--- config.mk ---
export PLATFORM = asap7
export DESIGN_NAME = fc8_sprite_fetch_flat
export DESIGN_NICKNAME = d
export VERILOG_FILES = /design/src/rtl/fc8_sprite_fetch_if.sv /design/src/rtl/fc8_sprite_fetch.sv /design/src/flat_wrapper.sv
export SDC_FILE = /design/constraint.sdc
export NUM_CORES = 1
export LEC_CHECK = 0
export ABC_AREA = 1
export BUFFER_PORTS_ARGS = -buffer_cell BUFx2_ASAP7_75t_R
export CAP_MARGIN = 20
export CORE_MARGIN = 1
export CORE_UTILIZATION = 56
export CORNER = TC
export CTS_CLUSTER_DIAMETER = 5
export DETAILED_ROUTE_END_ITERATION = 16
export PLACE_DENSITY = 0.72
export SLEW_MARGIN = 25
export SYNTH_ARGS = -nofsm -noshare
export SYNTH_HDL_FRONTEND = slang
export SYNTH_SLANG_ARGS = --single-unit
--- constraint.sdc ---
# times in ps, capacitances in fF
create_clock -name clk -period 399 [get_ports clk]
set_input_delay 79.8 -clock clk [delete_from_list [all_inputs] [get_ports clk]]
set_output_delay 79.8 -clock clk [all_outputs]
set_load 0.5 [all_outputs]
--- src/rtl/fc8_sprite_fetch_if.sv ---
// rtl/fc8_sprite_fetch_if.sv - request, ROM sprite port and line-buffer read signals of fc8_sprite_fetch
interface fc8_sprite_fetch_if #(
    parameter int DATA_WIDTH = 8
);
    logic                  req_valid;
    logic                  req_ready;
    logic [7:0]            req_id;
    logic [3:0]            req_row;
    logic                  req_hflip;
    logic                  abort;
    logic                  busy;
    logic                  done;
    logic [19:0]           rom_addr;
    logic                  rom_cs;
    logic [DATA_WIDTH-1:0] rom_data;
    logic [3:0]            lb_rd_idx;
    logic [DATA_WIDTH-1:0] lb_rd_data;
    logic [15:0]           lb_opaque;

    modport slave (
        input  req_valid, req_id, req_row, req_hflip, abort, rom_data, lb_rd_idx,
        output req_ready, busy, done, rom_addr, rom_cs, lb_rd_data, lb_opaque
    );

    modport master (
        output req_valid, req_id, req_row, req_hflip, abort, rom_data, lb_rd_idx,
        input  req_ready, busy, done, rom_addr, rom_cs, lb_rd_data, lb_opaque
    );
endinterface

--- src/rtl/fc8_sprite_fetch.sv ---
// rtl/fc8_sprite_fetch.sv - sprite line fetch into a double-buffered line buffer; FC8_SPRITE_HFLIP_EN enables horizontal flip
module fc8_sprite_fetch #(
    parameter logic [19:0] SPRITE_BASE = 20'h40000,
    parameter int          DATA_WIDTH  = 8
) (
    input  logic              clk,
    input  logic              rst_n,
    fc8_sprite_fetch_if.slave bus
);
    typedef enum logic [1:0] {IDLE, FETCH, DRAIN} state_t;

    state_t                state;
    state_t                state_nx;
    logic [7:0]            id_q;
    logic [3:0]            row_q;
    logic [3:0]            col;
    logic                  pipe_v;
    logic [3:0]            pipe_col;
    logic                  bank_sel;
    logic                  done_q;
    logic [DATA_WIDTH-1:0] bank0 [16];
    logic [DATA_WIDTH-1:0] bank1 [16];
    logic [15:0]           mask0;
    logic [15:0]           mask1;

    logic                  accept;
    logic                  capture;
    logic                  last;
    logic [3:0]            cap_idx;
    logic                  cap_opaque;

`ifdef FC8_SPRITE_HFLIP_EN
    logic hflip_q;
    assign cap_idx = hflip_q ? (4'd15 - pipe_col) : pipe_col;
`else
    logic unused_hflip;
    assign unused_hflip = bus.req_hflip;
    assign cap_idx      = pipe_col;
`endif

    assign accept     = (state == IDLE) && bus.req_valid;
    // pipe_v only ever holds a beat while a fetch is live, so an abort kills it
    assign capture    = pipe_v && !bus.abort;
    assign last       = capture && (pipe_col == 4'd15);
    assign cap_opaque = (bus.rom_data != '0);

    always_comb begin
        state_nx = state;
        case (state)
            IDLE:    if (accept) state_nx = FETCH;
            FETCH:   if (bus.abort) state_nx = IDLE;
                     else if (col == 4'd15) state_nx = DRAIN;
            DRAIN:   if (bus.abort || last) state_nx = IDLE;
            default: state_nx = IDLE;
        endcase
    end

    assign bus.req_ready  = (state == IDLE);
    assign bus.busy       = (state != IDLE);
    assign bus.rom_cs     = (state == FETCH);
    assign bus.rom_addr   = bus.rom_cs ? (SPRITE_BASE + {4'h0, id_q, row_q, col}) : 20'h0;
    assign bus.done       = done_q;
    assign bus.lb_rd_data = bank_sel ? bank1[bus.lb_rd_idx] : bank0[bus.lb_rd_idx];
    assign bus.lb_opaque  = bank_sel ? mask1 : mask0;

    always_ff @(posedge clk or negedge rst_n) begin
        if (!rst_n) begin
            state    <= IDLE;
            id_q     <= '0;
            row_q    <= '0;
            col      <= '0;
            pipe_v   <= 1'b0;
            pipe_col <= '0;
            bank_sel <= 1'b0;
            done_q   <= 1'b0;
            mask0    <= '0;
            mask1    <= '0;
            for (int i = 0; i < 16; i++) begin
                bank0[i] <= '0;
                bank1[i] <= '0;
            end
`ifdef FC8_SPRITE_HFLIP_EN
            hflip_q  <= 1'b0;
`endif
        end else begin
            state <= state_nx;
            if (accept) begin
                id_q  <= bus.req_id;
                row_q <= bus.req_row;
                col   <= '0;
`ifdef FC8_SPRITE_HFLIP_EN
                hflip_q <= bus.req_hflip;
`endif
            end else if (state == FETCH) begin
                col <= col + 4'd1;
            end

            // Stage 0 is the issue slot itself; this register marks the beat
            // whose data the ROM presents on rom_data during the next cycle.
            pipe_v   <= bus.rom_cs && !bus.abort;
            pipe_col <= col;

            if (capture) begin
                if (bank_sel) begin
                    bank0[cap_idx] <= bus.rom_data;
                    mask0[cap_idx] <= cap_opaque;
                end else begin
                    bank1[cap_idx] <= bus.rom_data;
                    mask1[cap_idx] <= cap_opaque;
                end
            end

            done_q <= last;
            if (last) bank_sel <= ~bank_sel;
        end
    end
endmodule

--- src/flat_wrapper.sv ---
// flat-port wrapper written by rule: the top's interface ports become plain ports
module fc8_sprite_fetch_flat 
#(
    parameter logic [19:0] SPRITE_BASE = 20'h40000,
    parameter int          DATA_WIDTH  = 8
)
  (clk, rst_n, bus_req_valid, bus_req_id, bus_req_row, bus_req_hflip, bus_abort, bus_rom_data, bus_lb_rd_idx, bus_req_ready, bus_busy, bus_done, bus_rom_addr, bus_rom_cs, bus_lb_rd_data, bus_lb_opaque);
  fc8_sprite_fetch_if #(.DATA_WIDTH(DATA_WIDTH)) bus_i ();
  input  logic clk;
  input  logic rst_n;
  input wire logic [$bits(bus_i.req_valid)-1:0] bus_req_valid;
  input wire logic [$bits(bus_i.req_id)-1:0] bus_req_id;
  input wire logic [$bits(bus_i.req_row)-1:0] bus_req_row;
  input wire logic [$bits(bus_i.req_hflip)-1:0] bus_req_hflip;
  input wire logic [$bits(bus_i.abort)-1:0] bus_abort;
  input wire logic [$bits(bus_i.rom_data)-1:0] bus_rom_data;
  input wire logic [$bits(bus_i.lb_rd_idx)-1:0] bus_lb_rd_idx;
  output wire logic [$bits(bus_i.req_ready)-1:0] bus_req_ready;
  output wire logic [$bits(bus_i.busy)-1:0] bus_busy;
  output wire logic [$bits(bus_i.done)-1:0] bus_done;
  output wire logic [$bits(bus_i.rom_addr)-1:0] bus_rom_addr;
  output wire logic [$bits(bus_i.rom_cs)-1:0] bus_rom_cs;
  output wire logic [$bits(bus_i.lb_rd_data)-1:0] bus_lb_rd_data;
  output wire logic [$bits(bus_i.lb_opaque)-1:0] bus_lb_opaque;
  assign bus_i.req_valid = bus_req_valid;
  assign bus_i.req_id = bus_req_id;
  assign bus_i.req_row = bus_req_row;
  assign bus_i.req_hflip = bus_req_hflip;
  assign bus_i.abort = bus_abort;
  assign bus_i.rom_data = bus_rom_data;
  assign bus_i.lb_rd_idx = bus_lb_rd_idx;
  assign bus_req_ready = bus_i.req_ready;
  assign bus_busy = bus_i.busy;
  assign bus_done = bus_i.done;
  assign bus_rom_addr = bus_i.rom_addr;
  assign bus_rom_cs = bus_i.rom_cs;
  assign bus_lb_rd_data = bus_i.lb_rd_data;
  assign bus_lb_opaque = bus_i.lb_opaque;
  fc8_sprite_fetch #(.SPRITE_BASE(SPRITE_BASE), .DATA_WIDTH(DATA_WIDTH)) u_core (.clk(clk), .rst_n(rst_n), .bus(bus_i));
endmodule
### After elaboration in Yosys (flattened, before gate mapping)

Index checks and enable logic that the tools add are counted.

| word-level totals | value |
|---|---|
| bits in registers | 313 |
| input bits | 29 |
| output and inout port bits | 48 |
| logic and storage cells | 98 |

| operators by class | value |
|---|---|
| add/sub/neg operators | 2 |
| $lt $le $gt $ge | 5 |
| eq/ne operators | 7 |
| mux-type cells | 24 |
| bitwise logic cells | 3 |
| reductions and logical operators | 15 |

Operators with widths:

| cell | count |
|---|---|
| $bwmux 128 | 2 |
| $bmux 8 s4 | 2 |
| $mux 8 | 6 |
| $bwmux 16 | 2 |
| $demux 8 s4 | 1 |
| $add 19x16->20 const A | 1 |
| $mux 20 | 1 |
| $mux 16 | 1 |
| $ge 5x5->1 const B | 2 |
| $not 4->5 | 2 |
| $eq 4x4->1 const B | 2 |
| $mux 2 | 4 |
| $mux 4 | 2 |
| $reduce_bool 8->1 | 1 |
| $logic_and 1x1->1 | 6 |
| $pmux 2 s3 | 1 |
| $lt 4x5->1 const B | 1 |
| $lt 5x1->1 const B | 1 |
| $add 4x1->4 const B | 1 |
| $demux 1 s4 | 1 |
| $ge 4x1->1 const B | 1 |
| $ne 2x1->1 const B | 2 |
| $reduce_and 2->1 | 2 |
| $reduce_bool 2->1 | 2 |
| other kinds (9) | 9 |

### Logic depth before layout (Yosys ltp)

Gate-level depths: netlist of run 1.

| depth | value |
|---|---|
| depth in word-level cells | 6 |
| gate-level depth with buffers | 10 |
| mapped depth without buffers | 7 |

### Worst setup path after synthesis of run 1

OpenSTA, ideal clock, no wires.

| timing path | value |
|---|---|
| path type | input port to output port |
| start point | input port bus_lb_rd_idx[0] |
| end point | output port bus_lb_rd_data[0] |
| data arrival time | 259.4 ps |
| data required time | 319.2 ps |
| setup slack | 59.8 ps |
| cell stages on the path | 10 |
| path through | BUFx3 > INVx2 > BUFx3 > BUFx3 > NAND2x1 > AOI21x1 > OAI21x1 > AOI21x1 > OAI21x1 > NAND2x1 |

| between the ends | value |
|---|---|
| longest elaborated chain between the ends | 5 |

Ends and longest elaborated chain:

| element | RTL line | text |
|---|---|---|
| start: declaration | flat_wrapper.sv:17 | `input wire logic [$bits(bus_i.lb_rd_idx)-1:0] bus_lb_rd_idx;` |
| $not 4->5 (not written as such) * | fc8_sprite_fetch.sv:63 | `assign bus.lb_rd_data = bank_sel ? bank1[bus.lb_rd_idx] : bank0[bus.lb_rd_idx];` |
| $bmux 8 s4 | fc8_sprite_fetch.sv:63 |  |
| $mux 8 (not written as such) (2 in series) | fc8_sprite_fetch.sv:63 |  |
| $mux 8 * | fc8_sprite_fetch.sv:63 |  |
| end: declaration | flat_wrapper.sv:23 | `output wire logic [$bits(bus_i.lb_rd_data)-1:0] bus_lb_rd_data;` |

Every way passes the cells marked *; elsewhere a longest branch is shown, timed or not. The select of a mux whose other input is x is not followed.

### Worst setup path in the final report of run 1

Ends and elaborated chain as after synthesis.

==> results of run 1 <==
-- per-layer routing --
metal | GRT usage | part of all wire | wire length (µm) | up-vias
M7 | 0 | 0 | 0 | -
M6 | 0 | 0.00053 | 3 | 0
M5 | 0.0205 | 0.020 | 112 | 2
M4 | 0.0311 | 0.13 | 729 | 101
M3 | 0.247 | 0.49 | 2770 | 1188
M2 | 0.309 | 0.36 | 2030 | 9972
M1 | - | - | - | 6557
-- final cells by class --
type | instances | area (µm²)
inverters | 292 | 13.0
well taps | 158 | 4.61
clock inverters | 14 | 1.25
multi-input cells | 1234 | 118
tie cells | 316 | 13.8
flip-flops and latches | 313 | 119
repair buffers | 133 | 13.0
fillers | 2488 | 161
clock buffers | 64 | 16.9
-- cell usage after synthesis (all sizes together) (4+ instances only) --
cell type / n / area, µm²
NAND2: 288 / 26.8
OR3: 4 / 0.350
BUF: 131 / 11.4
AND2: 23 / 2.01
AOI21: 152 / 17.7
INV: 292 / 12.9
OA21: 25 / 2.55
OAI21: 104 / 12.1
OR2: 13 / 1.14
DFFASRHQN: 313 / 119
AO21: 298 / 26.2
NOR2: 286 / 25.0
AND3: 36 / 3.18
-- kinds of logic (layout without fill, tap and decap cells) --
| group | count (synthesis) | in the layout | share of synthesized area |
|---|---|---|---|
| other cells | 2 | 316 | 0.000335 |
| compound gates | 581 | 581 | 0.226 |
| simple gates | 652 | 652 | 0.225 |
| xor+xnor | 1 | 1 | 0.000615 |
| buf+inv | 423 | 503 | 0.0934 |
| flops | 313 | 313 | 0.455 |
-- cells in the final DEF (no fill, tap or decap) --
cell         count
DFFASRHQNx1    313
TIEHIx1        313
TIELOx1          3
AND3x2           2
OR3x1            4
INVx6            2
XOR2x2           1
OR2x2           13
INVx5            3
AO32x1           2
AO21x1         288
INVx3            6
INVx1          285
BUFx24           2
NOR2x1         286
AOI21x1        152
BUFx12f          1
BUFx8           12
AND3x1          34
AO21x2          10
BUFx3           32
INVx2            4
OAI21x1        104
BUFx10          12
OA21x2          25
NAND2x2         27
OR4x1            2
INVx4            5
NAND2x1        261
AND2x2          23
BUFx16f         40
BUFx2           78
BUFx5            1
INVx8            1
BUFx6f          19
-- through the flow --
step / hold slack, ps / std cells / util / area [µm²] / setup WS [ps]
5_1_grt: 0.0213 / 2524 / 0.650 / 299 / 0.381
4_1_cts: 2.30 / 2520 / 0.650 / 299 / 10.2
3_3_place_gp: 58.2 / 2440 / 0.610 / 280 / 11.7
6_report: 4.59 / 2524 / 0.650 / 299 / 6.12
3_5_place_dp: 59.9 / 2440 / 0.610 / 280 / 11.8
2_1_floorplan: 56.3 / 2286 / - / 275 / 59.8
-- critical path: cells and delay by family --
family / cells / cell delay, ps
buffers and inverters: 3 / 81
AND/OR/NAND/NOR: 2 / 49
AO/OA/AOI/OAI: 4 / 70
-- what timing repair did --
action                                  4_1_cts  5_1_grt
setup buffers                                 1        0
gates resized for setup                       0        2
hold buffers                                  1        4
endpoints found under the hold margin        37        5
endpoints found under the setup margin       23        3
-- where the power goes --
part	switching [mW]	internal [mW]
Clock	0.451	0.893
Sequential	0.0770	0.956
Combinational	0.440	0.296
Total	0.967	2.15
-- worst paths after layout --
path | start | end | slack (ps) | cells after the start
hold / removal | bus_req_row[3] | u_core.row_q[3] | 5 | 2
max in group asynchronous | rst_n | u_core.bank0[81] | 242 | 4
setup / recovery | bus_lb_rd_idx[0] | bus_lb_rd_data[0] | 6 | 9
hold reg to reg | u_core.col[2] | u_core.cap_idx[2] | 59 | 1
setup reg to reg | u_core.bank_sel | u_core.bank0[78] | 43 | 7
min in group asynchronous | rst_n | u_core.id_q[0] | 17 | 3
-- sequential cells by signal (all words and copies together) (netlist names), 2 cells and up --
register,count
u_core.bank0,128
u_core.bank1,128
u_core.cap_idx,4
u_core.col,4
u_core.id_q,8
u_core.mask0,16
u_core.mask1,16
u_core.row_q,4
u_core.state,2
==> metrics.yaml, run 1 <==
outcome:
  status: "finished clean"
synthesis:
  yosysUniqueCellTypes: 28
  synth_cells: 1972
  synth-main-ff-cell: "DFFASRHQNx1"
  yosys_warnings: 1
  ys_seq_area_frac: 0.455
  synth_area_per_cell_um2: 0.132
  async_flop_share: 1.00
  synth-seq-cells: 313
  netlist_area_um2: 261
job:
  cap_violations: 0
clock_tree:
  cts.reportedPaths.clkPinSlew_ps: 13
  cts_made_buffers: 43
  cts_tree: "done"
  clock_tree.root_cell: "BUFx8"
  clk_path_buf_depth: 3
  worstSkewPairLatency_ps: 95
  clock-sinks: 313
  htree_levels: 2
timing:
  tns_ps: 0
  finalSetupViolCount: 0
  slew_headroom: 0.369
  rsz0062_at_grt: "no"
  period_share: 0.985
  finalMaxSlewViolations: 0
  fin_crit_ps: 393
  hold_viol: 0
  fmax_mhz: 2550
  tightest_slew_ps: 202
  fin_skew_ps: 9.48
setup_path:
  crit_required_ps: 319
  slowest_delay_ps: 34
  cp.arrival_ps: 313
  cp_max_fo: 31
  end_kind: "primary output"
  cp-start-kind: "input pin"
  critPathKind: "in2out"
  crit_chain: "BUFx5 > BUFx24 > NAND2x1 > AOI21x1 > OAI21x1 > AOI21x1 > OAI21x1 > NAND2x1 > BUFx2"
  slowest_stage: "NAND2x1"
layout:
  antenna_cells: 0
  drive_gt1_frac: 0.135
  fin_nets: 2362
  syn_to_final_growth_pct: 14.6
grt:
  grt_max_degree: 78
  grt_pass1_wl_um: 8750
  grt_overflow: 0
  track_usage: 0.123
  grt_pass1_vias: 15900
pwr:
  finalPower_mw: 3.11
  leakage_nw: 225
  p_per_area_nw_per_um2: 10400
  ir_drop_v: 0.00738
detailed_routing:
  antenna_left: 0
  drtPass1Iterations: 4
  routed_via_density: 7.06
  wl_um: 5650
  wl_per_cell_um: 2.24
  vias: 17800
  drc_errors: 0
  drt_iter0_drc: 357
floorplan:
  initial_core_util: 0.567
  dieArea_um2: 556
  num_rows: 79
  core_area_um2: 460
  num_io_pins: 77
  die_w_um: 23.6
  die_h_um: 23.6
worst_hold_path:
  hp-class: "in2reg"
placed_design:
  gp_congestion: 0.595
  port_buffers: 72
  dpl.hpwl_um: 3820
No activity file was read; power rests on OpenSTA's default activity.
==> inputs of run 2 (changes only) <==
SETUP_SLACK_MARGIN = 30.0   (was unset)
==> metrics.yaml, run 2 (same netlist as run 1, synthesis figures left out) <==
detailed_routing:
  drt_iter0_drc: 397
  vias: 18200
  drtPass1Iterations: 4
  antenna_left: 0
  wl_um: 5830
  drc_errors: 0
  wl_per_cell_um: 2.26
  routed_via_density: 7.06
clock_tree:
  cts_tree: "done"
  htree_levels: 2
  clock_tree.root_cell: "BUFx8"
  clk_path_buf_depth: 3
  cts_made_buffers: 43
  worstSkewPairLatency_ps: 95
  cts.reportedPaths.clkPinSlew_ps: 13
  clock-sinks: 313
setup_path:
  cp_max_fo: 28
  crit_chain: "BUFx6f > INVx8 > BUFx12f > NAND2x1 > AOI21x1 > OAI21x1 > AOI21x1 > OAI21x1 > NAND2x1 > BUFx2"
  r2r_setup_slack_ps: 52
  slowest_delay_ps: 25
  slowest_stage: "NAND2x1"
  end_kind: "primary output"
  critPathKind: "in2out"
  crit_family: "buffers and inverters"
  cp-start-kind: "input pin"
  cp.arrival_ps: 300
  crit_required_ps: 319
  path_buf_inv: 4
floorplan:
  num_io_pins: 77
  die_h_um: 23.6
  die_w_um: 23.6
  num_rows: 79
  core_area_um2: 460
  dieArea_um2: 556
  initial_core_util: 0.567
placed_design:
  dp_worst_setup_slack_ps: 11.8
  placed_cells: 2440
  placed_area_um2: 280
  gp_congestion: 0.595
  port_buffers: 72
  dpl.hpwl_um: 3820
timing:
  finalSetupViolCount: 0
  fin_crit_ps: 380
  fin_skew_ps: 9.71
  fmax_mhz: 2630
  fin_ws_ps: 19.4
  finalMaxSlewViolations: 0
  period_share: 0.951
  tightest_slew_ps: 182
  hold_viol: 0
  tns_ps: 0
  slew_headroom: 0.432
  rsz0062_at_grt: "yes"
pwr:
  p_per_area_nw_per_um2: 10200
  leakage_nw: 238
  ir_drop_v: 0.00738
  finalPower_mw: 3.14
grt:
  grt_pass1_vias: 16000
  grt_pass1_wl_um: 8840
  track_usage: 0.125
  busiest_layer: "M2"
  use_m3: 0.250
  grt_max_degree: 78
  use_m4: 0.0323
  grt_overflow: 0
  grtUsagem2: 0.310
layout:
  antenna_cells: 0
  n_fill_cell: 2453
  syn_to_final_growth_pct: 17.6
  drive_gt1_frac: 0.164
  design_area_um2: 307
  multi_input_area_um2: 119
  final_cell_mix: "313 x DFFASRHQNx1, 313 x TIEHIx1, 288 x AO21x1, 285 x INVx1, 282 x NOR2x1"
  top_regs: "u_core.bank0 x128, u_core.bank1 x128"
  seqCellArea_um2: 119
  stdcell_count: 2575
  fin_nets: 2413
worst_hold_path:
  hp-class: "in2reg"
job:
  cap_violations: 0
outcome:
  status: "finished clean"
run 2: changes by cell type in the layout (fill, tap and decap cells not counted), sizes merged:
cell,previous run,this run
INV,306,307
BUF,197,247
run 2: stage by stage:
stage          hold WS, ps  utilization
2_1_floorplan         56.3            -
6_report              4.09        0.667
3_3_place_gp          58.2        0.610
5_1_grt             0.0213        0.667
4_1_cts               2.30        0.657
3_5_place_dp          59.9        0.610
run 2: area by class of cell:
class | instances | area share
inverters | 292 | 0.0426
clock inverters | 14 | 0.00409
multi-input cells | 1234 | 0.389
well taps | 158 | 0.0150
clock buffers | 64 | 0.0551
flip-flops and latches | 313 | 0.387
repair inverters | 1 | 0.000285
repair buffers | 183 | 0.0621
tie cells | 316 | 0.0451
run 2: worst paths after layout:
kind,startpoint,cells after the start,end
hold reg to reg,u_core.col[2],1,u_core.cap_idx[2]
hold / removal,bus_req_row[3],2,u_core.row_q[3]
min in group asynchronous,rst_n,3,u_core.id_q[0]
setup reg to reg,u_core.bank_sel,6,u_core.bank0[5]
setup / recovery,bus_lb_rd_idx[0],10,bus_lb_rd_data[6]
max in group asynchronous,rst_n,4,u_core.bank0[96]
run 2: repair_timing:
action | CTS | global route
hold endpoints to repair | 37 | 5
setup buffers | 25 | 22
hold buffers | 1 | 4
resized for setup | 25 | 39
pin swaps | 23 | 41
gates cloned | 2 | 3
endpoints found under the setup margin | 39 | 24
run 2: power breakdown:
part           leakage (nW)  switching [mW]  internal, mW
Sequential             49.2          0.0793         0.956
Clock                  27.6           0.452         0.893
Combinational           161           0.450         0.312
Total                   238           0.981          2.16
run 2: per-layer routing:
layer,routed length [µm],share of wire
M3,2890,0.50
M6,0,0
M7,0,0
M5,110,0.019
M4,763,0.13
M2,2070,0.35
==> inputs of run 3 (changes only) <==
CELL_PAD_IN_SITES_DETAIL_PLACEMENT = 1   (was unset)
CELL_PAD_IN_SITES_GLOBAL_PLACEMENT = 2   (was unset)
CORE_UTILIZATION = 42   (was 56)
PLACE_DENSITY = 0.79   (was 0.72)
==> metrics.yaml, run 3 (same netlist as run 1, synthesis figures left out) <==
timing:
  fin_skew_ps: 10.9
  tightest_slew_ps: 194
  finalSetupViolCount: 0
  hold_viol: 0
  fmax_mhz: 2580
  rsz0062_at_grt: "yes"
  slew_headroom: 0.394
  finalMaxSlewViolations: 0
  period_share: 0.971
  fin_crit_ps: 387
placed_design:
  placed_area_um2: 281
  dpl.hpwl_um: 4370
  gp_congestion: 0.569
  port_buffers: 72
clock_tree:
  cts_tree: "done"
  cts.reportedPaths.clkPinSlew_ps: 11
  htree_levels: 2
  clock-sinks: 313
  clock_tree.root_cell: "BUFx8"
  cts_made_buffers: 58
  worstSkewPairLatency_ps: 102
  clk_path_buf_depth: 3
detailed_routing:
  routed_via_density: 7.04
  antenna_left: 0
  drc_errors: 0
  wl_um: 6800
  wl_m3_um: 3380
  wl_m2_um: 2750
  vias: 18700
  drtPass1Iterations: 4
  wl_per_cell_um: 2.57
  drt_iter0_drc: 337
  route.m4.wl_um: 545
job:
  cap_violations: 0
setup_path:
  r2r-start: "u_core.bank_sel"
  crit_start: "bus_lb_rd_idx[0]"
  crit_required_ps: 319
  cp.arrival_ps: 308
  crit_chain: "BUFx6f > BUFx3 > NAND2x1 > AOI21x1 > OAI21x1 > AOI21x1 > OAI21x1 > NAND2x1 > BUFx3"
  r2r_end: "u_core.bank0[25]"
  slowest_delay_ps: 48
  r2r_setup_slack_ps: 45
  path_buf_inv: 3
  end_kind: "primary output"
  cp-start-kind: "input pin"
  slowest_stage: "BUFx3"
  reg2reg_depth: 8
  critPathKind: "in2out"
  cp_max_fo: 18
  crit_family: "buffers and inverters"
floorplan:
  core_area_um2: 610
  dieArea_um2: 725
  num_rows: 91
  num_io_pins: 77
  initial_core_util: 0.427
  die_w_um: 26.9
  die_h_um: 26.9
layout:
  final_cell_mix: "313 x DFFASRHQNx1, 313 x TIEHIx1, 288 x AO21x1, 282 x INVx1, 281 x NOR2x1"
  antenna_cells: 0
  top_regs: "u_core.bank0 x128, u_core.bank1 x128"
  design_area_um2: 315
  multi_input_area_um2: 118
  n_fill_cell: 4172
  seqCellArea_um2: 119
  drive_gt1_frac: 0.175
  fin_nets: 2451
  syn_to_final_growth_pct: 21.0
  utilization: 0.517
pwr:
  p_per_area_nw_per_um2: 11300
  finalPower_mw: 3.55
  leakage_nw: 251
  ir_drop_v: 0.00388
grt:
  grt_max_degree: 79
  grt_pass1_vias: 17300
  grt_overflow: 0
  grt_pass1_wl_um: 10100
  track_usage: 0.111
outcome:
  status: "finished clean"
worst_hold_path:
  hp-class: "in2async"
-- run 3: cell types whose count changed in the layout (fill, tap and decap cells not counted), moves of 3 or more --
cell     delta
INVx4       +6
BUFx2       -3
INVx1       -3
BUFx3      +25
NAND2x2    -19
BUFx12f     +5
INVx2       +4
NAND2x1    +19
BUFx16f    +17
-- run 3: cell type report --
cell class / instances / share of cell area
repair buffers: 206 / 0.0692
clock inverters: 19 / 0.00527
well taps: 182 / 0.0168
flip-flops and latches: 313 / 0.376
multi-input cells: 1234 / 0.375
repair inverters: 1 / 0.000185
clock buffers: 86 / 0.0723
tie cells: 316 / 0.0438
inverters: 292 / 0.0416
-- run 3: worst min-delay path: cells and delay by family --
kind / cells / cell delay [ps]
buffers and inverters: 3 / 66
-- run 3: what timing repair did --
action / 4_1_cts / 5_1_grt
pin swaps: 40 / 34
endpoints found under the setup margin: 43 / 25
setup buffers: 35 / 13
cloned: 3 / 6
hold buffers: 13 / 1
gates resized for setup: 20 / 58
hold endpoints to repair: 70 / 2
-- run 3: worst max-delay path by stage --
stage	cells past startpoint	slack (ps)	end
after floorplan	10	60	bus_lb_rd_data[0]
final	9	12	bus_lb_rd_data[2]
after detailed placement	10	2	bus_lb_rd_data[2]
after global routing	8	-2	bus_lb_rd_data[0]
after global placement	10	3	bus_lb_rd_data[2]
after CTS	7	13	bus_lb_rd_data[7]
-- run 3: power breakdown --
| group | switching, mW | internal [mW] |
|---|---|---|
| logic | 0.459 | 0.324 |
| registers | 0.0775 | 0.956 |
| clock network | 0.530 | 1.21 |
| total | 1.07 | 2.49 |
-- run 3: layer usage --
| layer | track usage | part of all wire | vias up |
|---|---|---|---|
| M3 | 0.229 | 0.50 | 883 |
| M2 | 0.271 | 0.40 | 10900 |
| M5 | 0.0165 | 0.019 | 0 |
| M1 | - | - | 6747 |
| M4 | 0.0265 | 0.080 | 125 |
| M6 | 0 | 0 | 0 |
| M7 | 0 | 0 | - |
-- run 3: stage by stage --
| step | cells | hold WS, ps | setup TNS [ps] | setup slack (ps) |
|---|---|---|---|---|
| after floorplan | 2286 | 56.3 | 0 | 59.8 |
| after detailed placement | 2473 | 59.6 | 0 | 1.67 |
| after global routing | 2649 | 8.45 | -1.60 | -1.60 |
| after CTS | 2629 | 0.723 | 0 | 12.8 |
| final | 2649 | 9.60 | 0 | 11.6 |
| after global placement | 2473 | 60.0 | 0 | 2.55 |
